[config.mk]
export PLATFORM = asap7
export DESIGN_NAME = toy_amo_ctrl_flat
export DESIGN_NICKNAME = d
export VERILOG_FILES = /design/src/rtl/toy_amo_ctrl_if.sv /design/src/rtl/toy_amo_ctrl.sv /design/src/flat_wrapper.sv
export SDC_FILE = /design/constraint.sdc
export NUM_CORES = 1
export LEC_CHECK = 0
export BUFFER_PORTS_ARGS = -buffer_cell BUFx2_ASAP7_75t_R
export CAP_MARGIN = 20
export CORE_MARGIN = 1
export CORE_UTILIZATION = 50
export CORNER = TC
export CTS_BUF_LIST = BUFx4_ASAP7_75t_R
export CTS_CLUSTER_DIAMETER = 10
export DETAILED_ROUTE_END_ITERATION = 8
export PLACE_DENSITY = 0.77
export SYNTH_ARGS = -nofsm -noshare
export SYNTH_HDL_FRONTEND = slang
export SYNTH_SLANG_ARGS = --single-unit
[constraint.sdc]
# times in ps, capacitances in fF
create_clock -name clk -period 488 [get_ports clk]
set_clock_uncertainty 5 [all_clocks]
set_input_delay 24.4 -clock clk [delete_from_list [all_inputs] [get_ports clk]]
set_output_delay 24.4 -clock clk [all_outputs]
set_load 1 [all_outputs]
[src/rtl/toy_amo_ctrl_if.sv]
// Opcode/bus-op types and the request/response/bus interface of toy_amo_ctrl.
// The slave modport is the controller's view; master is the LSU/writeback/bus side.
package toy_amo_pkg;
  typedef enum logic [4:0] {
    AMOLR   = 5'd0,
    AMOSC   = 5'd1,
    AMOSWAP = 5'd2,
    AMOADD  = 5'd3,
    AMOXOR  = 5'd4,
    AMOAND  = 5'd5,
    AMOOR   = 5'd6,
    AMOMIN  = 5'd7,
    AMOMAX  = 5'd8,
    AMOMINU = 5'd9,
    AMOMAXU = 5'd10
  } amo_opcode_t;

  typedef enum logic {
    BUS_READ  = 1'b0,
    BUS_WRITE = 1'b1
  } toy_bus_op_t;
endpackage

interface toy_amo_ctrl_if #(
  parameter int ADDR_WIDTH = 32,
  parameter int DATA_WIDTH = 32
);
  import toy_amo_pkg::*;

  // req_op stays raw so undefined codes can reach the controller and be rejected
  logic                  req_vld;
  logic                  req_rdy;
  logic [4:0]            req_op;
  logic [ADDR_WIDTH-1:0] req_addr;
  logic [DATA_WIDTH-1:0] req_data;
  logic [4:0]            req_rd;

  logic                  rsp_vld;
  logic                  rsp_rdy;
  logic [DATA_WIDTH-1:0] rsp_data;
  logic [4:0]            rsp_rd;
  logic                  rsp_err;

  logic                  bus_req_vld;
  logic                  bus_req_rdy;
  toy_bus_op_t           bus_req_op;
  logic [ADDR_WIDTH-1:0] bus_req_addr;
  logic [DATA_WIDTH-1:0] bus_req_wdata;
  logic                  bus_ack_vld;
  logic [DATA_WIDTH-1:0] bus_ack_rdata;

  modport master (
    output req_vld, req_op, req_addr, req_data, req_rd, rsp_rdy,
           bus_req_rdy, bus_ack_vld, bus_ack_rdata,
    input  req_rdy, rsp_vld, rsp_data, rsp_rd, rsp_err,
           bus_req_vld, bus_req_op, bus_req_addr, bus_req_wdata
  );

  modport slave (
    input  req_vld, req_op, req_addr, req_data, req_rd, rsp_rdy,
           bus_req_rdy, bus_ack_vld, bus_ack_rdata,
    output req_rdy, rsp_vld, rsp_data, rsp_rd, rsp_err,
           bus_req_vld, bus_req_op, bus_req_addr, bus_req_wdata
  );
endinterface

[src/rtl/toy_amo_ctrl.sv]
// Single-outstanding atomic memory operation controller (read / calc / write / respond).
// Define TOY_AMO_LRSC_EN to add the LR/SC reservation; otherwise LR and SC are rejected.
module toy_amo_ctrl
  import toy_amo_pkg::*;
#(
  parameter int ADDR_WIDTH = 32,
  parameter int DATA_WIDTH = 32
) (
  input  logic                  clk,
  input  logic                  rst_n,
  toy_amo_ctrl_if.slave         amo,
  input  logic                  snoop_wr_vld,
  input  logic [ADDR_WIDTH-1:0] snoop_wr_addr,
  input  logic                  resv_clr
);

  typedef enum logic [2:0] {
    S_IDLE, S_RD_REQ, S_RD_WAIT, S_CALC, S_WR_REQ, S_WR_WAIT, S_RSP
  } state_t;

  state_t                r_state;
  state_t                w_next_state;
  logic [4:0]            r_op;
  logic [ADDR_WIDTH-1:0] r_addr;
  logic [DATA_WIDTH-1:0] r_data;
  logic [DATA_WIDTH-1:0] r_rsp_data;
  logic [DATA_WIDTH-1:0] r_wdata;
  logic [4:0]            r_rd;
  logic                  r_err;

  logic                  w_accept;
  logic                  w_misaligned;
  logic                  w_unsupported;
  logic                  w_reject;
  logic                  w_sc_ok;
  logic [DATA_WIDTH-1:0] w_new;

  assign w_accept      = amo.req_vld && (r_state == S_IDLE);
  assign w_misaligned  = amo.req_addr[1:0] != 2'b00;
  assign w_unsupported = amo.req_op > AMOMAXU;

`ifdef TOY_AMO_LRSC_EN
  logic                  r_resv_vld;
  logic [ADDR_WIDTH-3:0] r_resv_word;
  logic                  w_resv_hit;
  logic                  w_resv_set;
  logic                  w_snoop_hit;
  logic                  w_resv_clr;

  assign w_reject   = w_misaligned || w_unsupported;
  assign w_resv_hit = r_resv_vld && (r_resv_word == r_addr[ADDR_WIDTH-1:2]);
  assign w_sc_ok    = w_resv_hit;
  assign w_resv_set = (r_state == S_RD_WAIT) && amo.bus_ack_vld && (r_op == AMOLR);
  // A snoop in the LR ack cycle must be compared against the word being reserved
  assign w_snoop_hit = snoop_wr_vld &&
    (snoop_wr_addr[ADDR_WIDTH-1:2] == (w_resv_set ? r_addr[ADDR_WIDTH-1:2] : r_resv_word));
  assign w_resv_clr = resv_clr || w_snoop_hit ||
                      ((r_state == S_CALC) && ((r_op == AMOSC) || w_resv_hit));

  always_ff @(posedge clk or negedge rst_n) begin
    if (!rst_n) begin
      r_resv_vld  <= 1'b0;
      r_resv_word <= '0;
    end else if (w_resv_clr) begin
      r_resv_vld  <= 1'b0;
    end else if (w_resv_set) begin
      r_resv_vld  <= 1'b1;
      r_resv_word <= r_addr[ADDR_WIDTH-1:2];
    end
  end
`else
  logic w_unused_lrsc;

  assign w_reject      = w_misaligned || w_unsupported ||
                         (amo.req_op == AMOLR) || (amo.req_op == AMOSC);
  assign w_sc_ok       = 1'b0;
  assign w_unused_lrsc = ^{snoop_wr_vld, snoop_wr_addr, resv_clr};
`endif

  // NOTE: state and data registers use non-blocking assignments so every flop
  // samples pre-edge values; blocking here would create order-dependent logic.
  always_ff @(posedge clk or negedge rst_n) begin
    if (!rst_n) r_state <= S_IDLE;
    else        r_state <= w_next_state;
  end

  // NOTE: each always_comb assigns its outputs a default first, so no path
  // through the case statement can leave a value held and infer a latch.
  always_comb begin
    w_next_state = r_state;
    case (r_state)
      S_IDLE: begin
        if (w_accept) begin
          if (w_reject)                   w_next_state = S_RSP;
          else if (amo.req_op == AMOSC)   w_next_state = S_CALC;
          else                            w_next_state = S_RD_REQ;
        end
      end
      S_RD_REQ:  if (amo.bus_req_rdy) w_next_state = S_RD_WAIT;
      S_RD_WAIT: if (amo.bus_ack_vld) w_next_state = (r_op == AMOLR) ? S_RSP : S_CALC;
      S_CALC:    w_next_state = ((r_op == AMOSC) && !w_sc_ok) ? S_RSP : S_WR_REQ;
      S_WR_REQ:  if (amo.bus_req_rdy) w_next_state = S_WR_WAIT;
      S_WR_WAIT: if (amo.bus_ack_vld) w_next_state = S_RSP;
      S_RSP:     if (amo.rsp_rdy)     w_next_state = S_IDLE;
      default:   w_next_state = S_IDLE;
    endcase
  end

  always_comb begin
    w_new = r_data;
    case (r_op)
      AMOADD:  w_new = r_rsp_data + r_data;
      AMOXOR:  w_new = r_rsp_data ^ r_data;
      AMOAND:  w_new = r_rsp_data & r_data;
      AMOOR:   w_new = r_rsp_data | r_data;
      AMOMIN:  w_new = ($signed(r_data) < $signed(r_rsp_data)) ? r_data : r_rsp_data;
      AMOMAX:  w_new = ($signed(r_data) > $signed(r_rsp_data)) ? r_data : r_rsp_data;
      AMOMINU: w_new = (r_data < r_rsp_data) ? r_data : r_rsp_data;
      AMOMAXU: w_new = (r_data > r_rsp_data) ? r_data : r_rsp_data;
      default: w_new = r_data;
    endcase
  end

  // r_rsp_data holds the old memory value, which is both the calc operand and the rd result
  always_ff @(posedge clk or negedge rst_n) begin
    if (!rst_n) begin
      r_op       <= '0;
      r_addr     <= '0;
      r_data     <= '0;
      r_rd       <= '0;
      r_err      <= 1'b0;
      r_rsp_data <= '0;
      r_wdata    <= '0;
    end else begin
      if (w_accept) begin
        r_op       <= amo.req_op;
        r_addr     <= amo.req_addr;
        r_data     <= amo.req_data;
        r_rd       <= amo.req_rd;
        r_err      <= w_reject;
        r_rsp_data <= '0;
      end
      if ((r_state == S_RD_WAIT) && amo.bus_ack_vld) r_rsp_data <= amo.bus_ack_rdata;
      if (r_state == S_CALC) begin
        r_wdata <= w_new;
        if (r_op == AMOSC) r_rsp_data <= {{(DATA_WIDTH-1){1'b0}}, !w_sc_ok};
      end
    end
  end

  always_comb begin
    amo.req_rdy       = 1'b0;
    amo.rsp_vld       = 1'b0;
    amo.rsp_data      = '0;
    amo.rsp_rd        = '0;
    amo.rsp_err       = 1'b0;
    amo.bus_req_vld   = 1'b0;
    amo.bus_req_op    = BUS_READ;
    amo.bus_req_addr  = '0;
    amo.bus_req_wdata = '0;
    case (r_state)
      S_IDLE: amo.req_rdy = 1'b1;
      S_RD_REQ: begin
        amo.bus_req_vld  = 1'b1;
        amo.bus_req_addr = r_addr;
      end
      S_WR_REQ: begin
        amo.bus_req_vld   = 1'b1;
        amo.bus_req_op    = BUS_WRITE;
        amo.bus_req_addr  = r_addr;
        amo.bus_req_wdata = r_wdata;
      end
      S_RSP: begin
        amo.rsp_vld  = 1'b1;
        amo.rsp_data = r_rsp_data;
        amo.rsp_rd   = r_rd;
        amo.rsp_err  = r_err;
      end
      default: ;
    endcase
  end

endmodule

[src/flat_wrapper.sv]
// flat-port wrapper written by rule: the top's interface ports become plain ports
module toy_amo_ctrl_flat import toy_amo_pkg::*;
#(
  parameter int ADDR_WIDTH = 32,
  parameter int DATA_WIDTH = 32
)
  (clk, rst_n, snoop_wr_vld, snoop_wr_addr, resv_clr, amo_req_vld, amo_req_op, amo_req_addr, amo_req_data, amo_req_rd, amo_rsp_rdy, amo_bus_req_rdy, amo_bus_ack_vld, amo_bus_ack_rdata, amo_req_rdy, amo_rsp_vld, amo_rsp_data, amo_rsp_rd, amo_rsp_err, amo_bus_req_vld, amo_bus_req_op, amo_bus_req_addr, amo_bus_req_wdata);
  toy_amo_ctrl_if #(.ADDR_WIDTH(ADDR_WIDTH), .DATA_WIDTH(DATA_WIDTH)) amo_i ();
  input  logic clk;
  input  logic rst_n;
  input  logic snoop_wr_vld;
  input  logic [ADDR_WIDTH-1:0] snoop_wr_addr;
  input  logic resv_clr;
  input wire logic [$bits(amo_i.req_vld)-1:0] amo_req_vld;
  input wire logic [$bits(amo_i.req_op)-1:0] amo_req_op;
  input wire logic [$bits(amo_i.req_addr)-1:0] amo_req_addr;
  input wire logic [$bits(amo_i.req_data)-1:0] amo_req_data;
  input wire logic [$bits(amo_i.req_rd)-1:0] amo_req_rd;
  input wire logic [$bits(amo_i.rsp_rdy)-1:0] amo_rsp_rdy;
  input wire logic [$bits(amo_i.bus_req_rdy)-1:0] amo_bus_req_rdy;
  input wire logic [$bits(amo_i.bus_ack_vld)-1:0] amo_bus_ack_vld;
  input wire logic [$bits(amo_i.bus_ack_rdata)-1:0] amo_bus_ack_rdata;
  output wire logic [$bits(amo_i.req_rdy)-1:0] amo_req_rdy;
  output wire logic [$bits(amo_i.rsp_vld)-1:0] amo_rsp_vld;
  output wire logic [$bits(amo_i.rsp_data)-1:0] amo_rsp_data;
  output wire logic [$bits(amo_i.rsp_rd)-1:0] amo_rsp_rd;
  output wire logic [$bits(amo_i.rsp_err)-1:0] amo_rsp_err;
  output wire logic [$bits(amo_i.bus_req_vld)-1:0] amo_bus_req_vld;
  output wire logic [$bits(amo_i.bus_req_op)-1:0] amo_bus_req_op;
  output wire logic [$bits(amo_i.bus_req_addr)-1:0] amo_bus_req_addr;
  output wire logic [$bits(amo_i.bus_req_wdata)-1:0] amo_bus_req_wdata;
  assign amo_i.req_vld = amo_req_vld;
  assign amo_i.req_op = amo_req_op;
  assign amo_i.req_addr = amo_req_addr;
  assign amo_i.req_data = amo_req_data;
  assign amo_i.req_rd = amo_req_rd;
  assign amo_i.rsp_rdy = amo_rsp_rdy;
  assign amo_i.bus_req_rdy = amo_bus_req_rdy;
  assign amo_i.bus_ack_vld = amo_bus_ack_vld;
  assign amo_i.bus_ack_rdata = amo_bus_ack_rdata;
  assign amo_req_rdy = amo_i.req_rdy;
  assign amo_rsp_vld = amo_i.rsp_vld;
  assign amo_rsp_data = amo_i.rsp_data;
  assign amo_rsp_rd = amo_i.rsp_rd;
  assign amo_rsp_err = amo_i.rsp_err;
  assign amo_bus_req_vld = amo_i.bus_req_vld;
  assign amo_bus_req_op = amo_i.bus_req_op;
  assign amo_bus_req_addr = amo_i.bus_req_addr;
  assign amo_bus_req_wdata = amo_i.bus_req_wdata;
  toy_amo_ctrl #(.ADDR_WIDTH(ADDR_WIDTH), .DATA_WIDTH(DATA_WIDTH)) u_core (.clk(clk), .rst_n(rst_n), .amo(amo_i), .snoop_wr_vld(snoop_wr_vld), .snoop_wr_addr(snoop_wr_addr), .resv_clr(resv_clr));
endmodule
; ---- Word-level counts from Yosys, hierarchy flattened
; Cells that the tools add are included.
[word_totals]
regBits = 142
out_inout_bits = 106
word_cells = 79
in_bits = 146
[op_classes]
n_addsub = 1
n_reduce_logical = 11
eq_ne = 22
n_bitwise = 3
n_mux = 29
n_lt_le_gt_ge = 5
[op_table]
columns = cell, count
row1 = 32-bit 2-to-1 mux, 11
row2 = 32-bit case mux with 8 select lines, 1
row3 = 32-bit greater-than comparator, 2
row4 = 32-bit less-than comparator, 2
row5 = 32-bit adder, 1
row6 = 32-bit AND, 1
row7 = 32-bit OR, 1
row8 = 32-bit XOR, 1
row9 = 3-bit 2-to-1 mux, 8
row10 = 3-bit case mux with 7 select lines, 1
row11 = "5-bit by 3-bit == test with 1-bit output, second input constant", 4
row12 = "5-bit by 4-bit == test with 1-bit output, second input constant", 3
row13 = "5-bit by 1-bit == test with 1-bit output, second input constant", 2
row14 = 5-bit logical NOT, 2
row15 = "2-bit inequality test, second input constant", 5
row16 = "3-bit == test, second input constant", 3
row17 = "3-bit by 2-bit == test with 1-bit output, second input constant", 2
row18 = 6-bit AND reduction, 1
row19 = "5-bit by 2-bit == test with 1-bit output, second input constant", 1
row20 = "5-bit by 4-bit greater-than comparator with 1-bit output, second input constant", 1
row21 = 1-bit 2-to-1 mux, 5
row22 = 5-bit 2-to-1 mux, 1
row23 = 2-bit 2-to-1 mux, 2
row24 = "3-bit by 1-bit == test with 1-bit output, second input constant", 1
row25 = other kinds (6), 9

; ---- Longest topological paths before layout
; Gate-level depths: netlist of the first run.
[logic_depth]
word_depth = 7
mapped_depth = 13

; ---- Worst setup path before layout of the first run
; OpenSTA, ideal clock, no wires.
[synth_timing]
path_type = register to register
start = register u_core.r_data[28]
end = register u_core.r_wdata[30]
setup_time_ps = 27.8
stages_incl_launch_ff = 11
required_time_ps = 455.2
synth_period_minus_slack_ps = 452.1
arrival_ps = 419.3
slack_ps = 35.9
cell_sequence = DFFASRHQNx1 > XNOR2x1 > AND4x1 > AND4x1 > AO221x2 > AO22x2 > BUFx6f > AOI221x1 > OA211x2 > OA211x2 > AOI22x1
[synth_between]
elab_chain_len = 3
word_cells_on_any_way = 10
cone_classes = add/sub (1) / order compare (4) / mux (5)
[synth_lines]
columns = item, line
row1 = "start, declared", toy_amo_ctrl.sv:25  ; logic [DATA_WIDTH-1:0] r_data;
row2 = "start signal, assigned", toy_amo_ctrl.sv:138  ; r_data <= amo.req_data;
row3 = "32-bit greater-than comparator, or another cell as far along", toy_amo_ctrl.sv:119  ; AMOMAXU: w_new = (r_data > r_rsp_data) ? r_data : r_rsp_data;
row4 = 32-bit 2-to-1 mux (on tied branches), -
row5 = 32-bit case mux with 8 select lines (*), toy_amo_ctrl.sv:111  ; case (r_op)
row6 = "end signal, assigned", toy_amo_ctrl.sv:145  ; r_wdata <= w_new;
row7 = "end, declared", toy_amo_ctrl.sv:27  ; logic [DATA_WIDTH-1:0] r_wdata;
; Mark *: on every way between the ends. The rest lies on a longest branch, timed or not.
; A chain may end at the register's enable or synchronous reset.

; ---- Worst setup path in the final report of the first run
[layout_timing]
start = register u_core.r_data[24]
end = register u_core.r_wdata[2]
; The elaborated chain is that of the path after synthesis.

==> summary.md, run 1 <==
| Metric | Value |
|---|---|
| Syn Inst Count | 1448 |
| Global-route wire length before repair | 8265 µm |
| Final setup TNS | 0 ps |
| Vias in the first global route | 15580 |
| Vias/cell | 7.518 |
| Final setup vio count | 0 |
| Complex-gate fraction of the synthesized area | 0.2979 |
| Worst R2R End | u_core.r_wdata[2]$_DFFE_PN0P_ |
| Largest family of logic cells by synthesized area | compound AO/OA/AOI/OAI gates |
| CTS H-Tree Depth | 4 |
| Post-CTS setup buffers | 0 |
| Fin nets | 2288 |
| Final wirelength | 5432 µm |
| Adder-Cell Fraction of Synth Area | 0.02384 |
| Core Region | 362.3 µm² |
| Post-synth ARST share | 1.000 |
| # clock sinks | 142 |
| Avg Inst Size Synth | 0.1276 µm² |
| Area Overhead vs Synth | 29.72% |
| Hold path cells | 5 |
| Reg2reg start | u_core.r_data[24]$_DFFE_PN0P_ |
| Crit Path Max Fanout | 8 |
| Routed len/inst | 2.368 µm |
| Simple-gate share of the synthesized area | 0.2455 |
| Antenna diode count | 0 |
| Placer Congestion | 0.6102 |
| Worst slew pin tran | 199.0 ps |
| Final Util | 0.6614 |
| Worst-Skew Late Latency | 84 ps |
| DRC viols | 0 |
| Largest net degree at the start of global routing | 58 |
| CP Capture Type | flip-flop |
| Top-Level Pins | 252 |
| Cell variety after synth | 49 |
| Length in cells of the worst reg-to-reg path | 11 |
| Post-route cell area | 239.6 µm² |
| Status | finished clean |
| Layout cell share with drive strength beyond 1 | 0.5093 |
| Minimum clock period | 477.0 ps |
| HP Class | in2reg |
| Top FF cell, synth | DFFASRHQNx1 |
| Worst VDD drop | 3927 µV |
| Unrepaired setup endpoints after global routing | no |
| Most common cell after layout, fill and taps aside | BUFx2 |
| Fmax | 2097 MHz |
| Hold Path Origin | amo_bus_ack_rdata[27] |
| DR vias | 17250 |
| CTS tree | built |
| Yosys warns | 1 |
| Crit path launch type | flip-flop |
| Total Routing Usage GR | 0.1432 |
| Register bit total from synthesis | 142 |
| Cell Pwr Density | 15070 nW/µm² |
| CP arrival | 536 ps |
| Total power | 3.610 mW |
| Setup CP Type | reg2reg |
| Clk root buf | BUFx4 |
| Slew Limit Fails | 0 |
| Max_slew headroom | 0.3781 |
| Synthesized area | 184.7 µm² |
| Overflow after GRT | 0 |
| Sequential element share of the synthesized area | 0.2914 |
| CTS Buf Count | 17 |
| CP required | 547 ps |
| Die width | 21.22 µm |
| Final number of hold-violating endpoints | 0 |
| Max_cap viols | 0 |
| Xor/xnor cell area share of the yosys netlist | 0.06803 |
| Clock Path Buffers | 2 |
| Die footprint | 450.3 µm² |
| Worst Hold Slack | 3.856 ps |
| Most frequent cells in the layout | 553 x BUFx2, 199 x NOR2x1, 155 x AO21x1 |
| FF-to-FF setup slack | 11 ps |
| Initial Utilization | 0.5099 |
| Hold Path Sink | u_core.r_rsp_data[27]$_DFF_PN0_ |
| Initial DRT Pass Iterations | 5 |
| Placed Instance Area | 210.3 µm² |
| Row count | 70 |
| Drt first-iter violations | 410 |
| DIE HEIGHT | 21.22 µm |
| IO Port Bufs | 217 |
| Worst-path clk slew | 31 ps |
| Final period util | 0.9774 |
| Leakage | 191.9 nW |
| Post-DRT Antenna Nets | 0 |
| DP HPWL | 3624 µm |
## final cells by class
class                   count  area (µm²)
clock inverters            15       2.974
inverters                  72       3.149
fillers                  1825       122.7
flip-flops and latches    142       53.83
well taps                 140       4.082
clock buffers              17       1.735
repair buffers            665       50.30
multi-input cells        1101       117.3
tie cells                 142       6.211
## worst max-delay path, cell delays in order (launching register included)
cell,delay (ps)
DFFASRHQNx1,79
INVx1,30
AO22x1,33
OA211x2,39
OR3x1,28
AO221x2,41
AO22x2,42
OA221x2,45
BUFx3,31
AND2x2,32
OA211x2,36
AOI21x1,13
## Yosys cell counts, drive strengths merged, types with 28 or more instances
master       n  area, µm²
XNOR2       48      7.757
AND2        76      6.707
XOR2        30      4.811
INV         72      3.149
NAND2       57      4.986
AO22        56      7.363
OA21        98      10.00
AO21       156      13.66
OR2         43      3.762
AOI22       28      4.082
MAJ         32      4.199
OA211       46      5.365
NOR2       199      17.41
AND3        74      6.590
DFFASRHQN  142      53.83
BUF        132      10.37
## sequential cells by signal, indices dropped and copies added, names as in the netlist
name / count
u_core.r_rd: 5
u_core.r_op: 5
u_core.r_wdata: 32
u_core.r_data: 32
u_core.r_state: 3
u_core.r_addr: 32
u_core.r_rsp_data: 32
u_core.r_err: 1
## per-layer routing
metal  routed length [µm]  GRT usage
M2                   1769     0.3183
M3                   2786     0.3022
M4                    713    0.04187
M5                    162    0.03447
M6                      0          0
M7                      0          0
## how the worst max path moves through the flow
stage / end / depth (start not counted) / from
6_report: u_core.r_wdata[2]$_DFFE_PN0P_ / 11 / u_core.r_data[24]$_DFFE_PN0P_
5_1_grt: u_core.r_wdata[2]$_DFFE_PN0P_ / 11 / u_core.r_data[24]$_DFFE_PN0P_
4_1_cts: u_core.r_wdata[2]$_DFFE_PN0P_ / 11 / u_core.r_data[24]$_DFFE_PN0P_
3_5_place_dp: u_core.r_wdata[2]$_DFFE_PN0P_ / 11 / u_core.r_data[24]$_DFFE_PN0P_
3_3_place_gp: u_core.r_wdata[2]$_DFFE_PN0P_ / 11 / u_core.r_data[24]$_DFFE_PN0P_
2_1_floorplan: u_core.r_wdata[30]$_DFFE_PN0P_ / 10 / u_core.r_data[28]$_DFFE_PN0P_
## power by group
group / leakage [nW] / total [mW] / switching, mW / internal [mW]
logic: 163 / 2.59 / 1.31 / 1.28
clock network: 4.28 / 0.253 / 0.168 / 0.0850
registers: 24.2 / 0.766 / 0.187 / 0.579
## metrics by stage
stage,instances,worst slack (ps)
after global placement,1925,21.50
after detailed placement,1925,17.47
after global routing,2294,2.061
after floorplan,1589,35.89
final,2294,11.01
after CTS,2264,15.65
## repair_timing
action	CTS	global route
hold buffers	307	30
endpoints found under the hold margin	192	30
resized for setup	0	0
## cell families (layout without fill, tap and decap cells)
logic type               after synthesis  count (layout)
AND/OR/NAND/NOR                      506             506
buffers and inverters                204             769
AO/OA/AOI/OAI                        484             484
other                                  1             142
flip-flops                           142             142
adder cells (fa/ha/maj)               33              33
XOR/XNOR                              78              78
No activity file was read; power rests on OpenSTA's default activity.
==> inputs of run 2 (changes only) <==
--- a/config.mk
+++ b/config.mk
@@ -13,7 +13,8 @@
 export CTS_BUF_LIST = BUFx4_ASAP7_75t_R
 export CTS_CLUSTER_DIAMETER = 10
 export DETAILED_ROUTE_END_ITERATION = 8
-export PLACE_DENSITY = 0.77
+export PLACE_DENSITY = 0.79
+export RECOVER_POWER = 100
 export SYNTH_ARGS = -nofsm -noshare
 export SYNTH_HDL_FRONTEND = slang
 export SYNTH_SLANG_ARGS = --single-unit
==> constraint.sdc (replaced) <==
# times in ps, capacitances in fF
create_clock -name clk -period 410 [get_ports clk]
set_clock_uncertainty 5 [all_clocks]
set_input_delay 20.5 -clock clk [delete_from_list [all_inputs] [get_ports clk]]
set_output_delay 20.5 -clock clk [all_outputs]
set_load 1 [all_outputs]
==> summary.md, run 2 (synthesis results as in run 1) <==
| Metric | Value |
|---|---|
| Status | finished with violations |
| Failing checks | max-slew violations, negative setup slack |
| Fin nets | 2460 |
| Max_cap viols | 0 |
| Placer Congestion | 0.6499 |
| FF-to-FF setup slack | -38 ps |
| Largest net degree at the start of global routing | 73 |
| HP Class | in2reg |
| Total Routing Usage GR | 0.1533 |
| Crit path depth | 11 |
| DIE HEIGHT | 21.22 µm |
| Post-DRT Antenna Nets | 0 |
| Final setup vio count | 32 |
| Antenna diode count | 0 |
| Drt first-iter violations | 434 |
| CTS tree | built |
| Worst Setup SP | u_core.r_data[26]$_DFFE_PN0P_ |
| DRC viols | 0 |
| Placed cells | 2037 |
| Crit path launch type | flip-flop |
| Top-Level Pins | 252 |
| CTS H-Tree Depth | 4 |
| Leakage | 218.3 nW |
| Worst slew pin tran | 351.5 ps |
| Critical path destination | u_core.r_wdata[23]$_DFFE_PN0P_ |
| Post-Place Worst Slack | -45.47 ps |
| Final setup TNS | -860.7 ps |
| Global-route wire length before repair | 8862 µm |
| # clock sinks | 142 |
| Hold path cells | 4 |
| DP HPWL | 3923 µm |
| Worst-Skew Late Latency | 86 ps |
| DR vias | 18270 |
| Initial DRT Pass Iterations | 4 |
| Vias/cell | 7.408 |
| Routed len/inst | 2.358 µm |
| Clock Path Buffers | 2 |
| Row count | 70 |
| Slew Limit Fails | 52 |
| Register area | 53.83 µm² |
| Fmax | 2232 MHz |
| Unrepaired setup endpoints after global routing | yes |
| Length in cells of the worst reg-to-reg path | 11 |
| CP max stage cell | DFFASRHQNx1 |
| Final wirelength | 5815 µm |
| Core Region | 362.3 µm² |
| Most frequent CP cell | OA211x2 |
| Area Overhead vs Synth | 39.08% |
| CP cell instances | XNOR2x1 > AND2x2 > OA211x2 > OR3x1 > AO221x2 > AO22x2 > AO21x2 > BUFx6f > OA21x2 > OA211x2 > AOI22x1 |
| Final period util | 1.093 |
| Layout cell share with drive strength beyond 1 | 0.5516 |
| CP peak stage delay | 79 ps |
| Multi-input gate area | 118.3 µm² |
| Crit path buf inv count | 1 |
| Vias in the first global route | 16870 |
| Worst Hold Slack | 4.009 ps |
| Reg2reg start | u_core.r_data[26]$_DFFE_PN0P_ |
| Cell Pwr Density | 18610 nW/µm² |
| Worst-path clk slew | 34 ps |
| IO Port Bufs | 217 |
| CTS Buf Count | 17 |
| Most frequent cells in the layout | 588 x BUFx2, 228 x BUFx3, 198 x NOR2x1 |
| Worst R2R End | u_core.r_wdata[23]$_DFFE_PN0P_ |
| Worst VDD drop | 6725 µV |
| Clk root buf | BUFx4 |
| Final number of hold-violating endpoints | 0 |
| Total power | 4.781 mW |
| Overflow after GRT | 0 |
| CP required | 467 ps |
| CP Capture Type | flip-flop |
| Crit Path Max Fanout | 6 |
| Delay-heaviest family, CP | compound AO/OA/AOI/OAI gates |
| Minimum clock period | 448.1 ps |
| Most common cell after layout, fill and taps aside | BUFx2 |
| Setup CP Type | reg2reg |
| Fill count | 1745 |
| Initial Utilization | 0.5099 |
| Die width | 21.22 µm |
| Fin worst setup slack | -38.07 ps |
| Post-Layout Cell Count | 2466 |
| Die footprint | 450.3 µm² |
| CP arrival | 505 ps |
| Max_slew headroom | -0.09856 |
[run 2: metal layers]
layer	up-vias	track usage	routed length (µm)
M7	-	0.001364	6
M6	2	0	5
M5	8	0.03751	199
M4	227	0.04247	820
M3	1676	0.3325	3009
M2	9725	0.3307	1775
M1	6631	-	-
[run 2: worst reg2reg max path: stages (launching register included)]
cell and delay [ps]:
DFFASRHQNx1 79, XNOR2x1 36, AND2x2 27, OA211x2 36
OR3x1 29, AO221x2 37, AO22x2 38, AO21x2 37
BUFx6f 25, OA21x2 26, OA211x2 38, AOI22x1 15
[run 2: how the worst min path moves through the flow]
stage / start / end
finish: amo_req_vld / u_core.r_data[1]$_DFFE_PN0P_
global route: amo_bus_ack_rdata[31] / u_core.r_rsp_data[31]$_DFF_PN0_
CTS: amo_req_addr[11] / u_core.r_addr[11]$_DFFE_PN0P_
detailed placement: amo_req_addr[24] / u_core.r_addr[24]$_DFFE_PN0P_
global placement: amo_req_addr[2] / u_core.r_addr[2]$_DFFE_PN0P_
floorplan: rst_n / u_core.r_addr[0]$_DFFE_PN0P_
[run 2: what timing repair did]
item | CTS | global route
hold buffers | 358 | 5
endpoints found under the hold margin | 175 | 5
gates cloned | 0 | 0
endpoints found under the setup margin | 32 | 32
setup buffers | 23 | 11
pin swaps | 43 | 30
[run 2: layout make-up]
cell class | instances | share of cell area
multi-input combinational | 1101 | 0.4603
timing repair buffer | 837 | 0.2561
sequential | 142 | 0.2095
tie | 142 | 0.02418
tap | 140 | 0.01589
clock inverter | 15 | 0.01493
inverter | 72 | 0.01231
clock buffer | 17 | 0.006753
[run 2: where the power goes]
| part | internal (mW) | leakage (nW) | total [mW] | switching (mW) |
|---|---|---|---|---|
| Combinational | 1.87 | 190 | 3.58 | 1.71 |
| Sequential | 0.690 | 24.2 | 0.885 | 0.196 |
| Clock | 0.104 | 4.53 | 0.313 | 0.208 |
| Total | 2.66 | 218 | 4.78 | 2.12 |
[run 2: stage by stage]
step	area, µm²	util
2_1_floorplan	191.1	-
4_1_cts	255.6	0.7055
3_3_place_gp	220.7	0.6091
5_1_grt	256.9	0.7091
3_5_place_dp	220.7	0.6091
6_report	256.9	0.7091
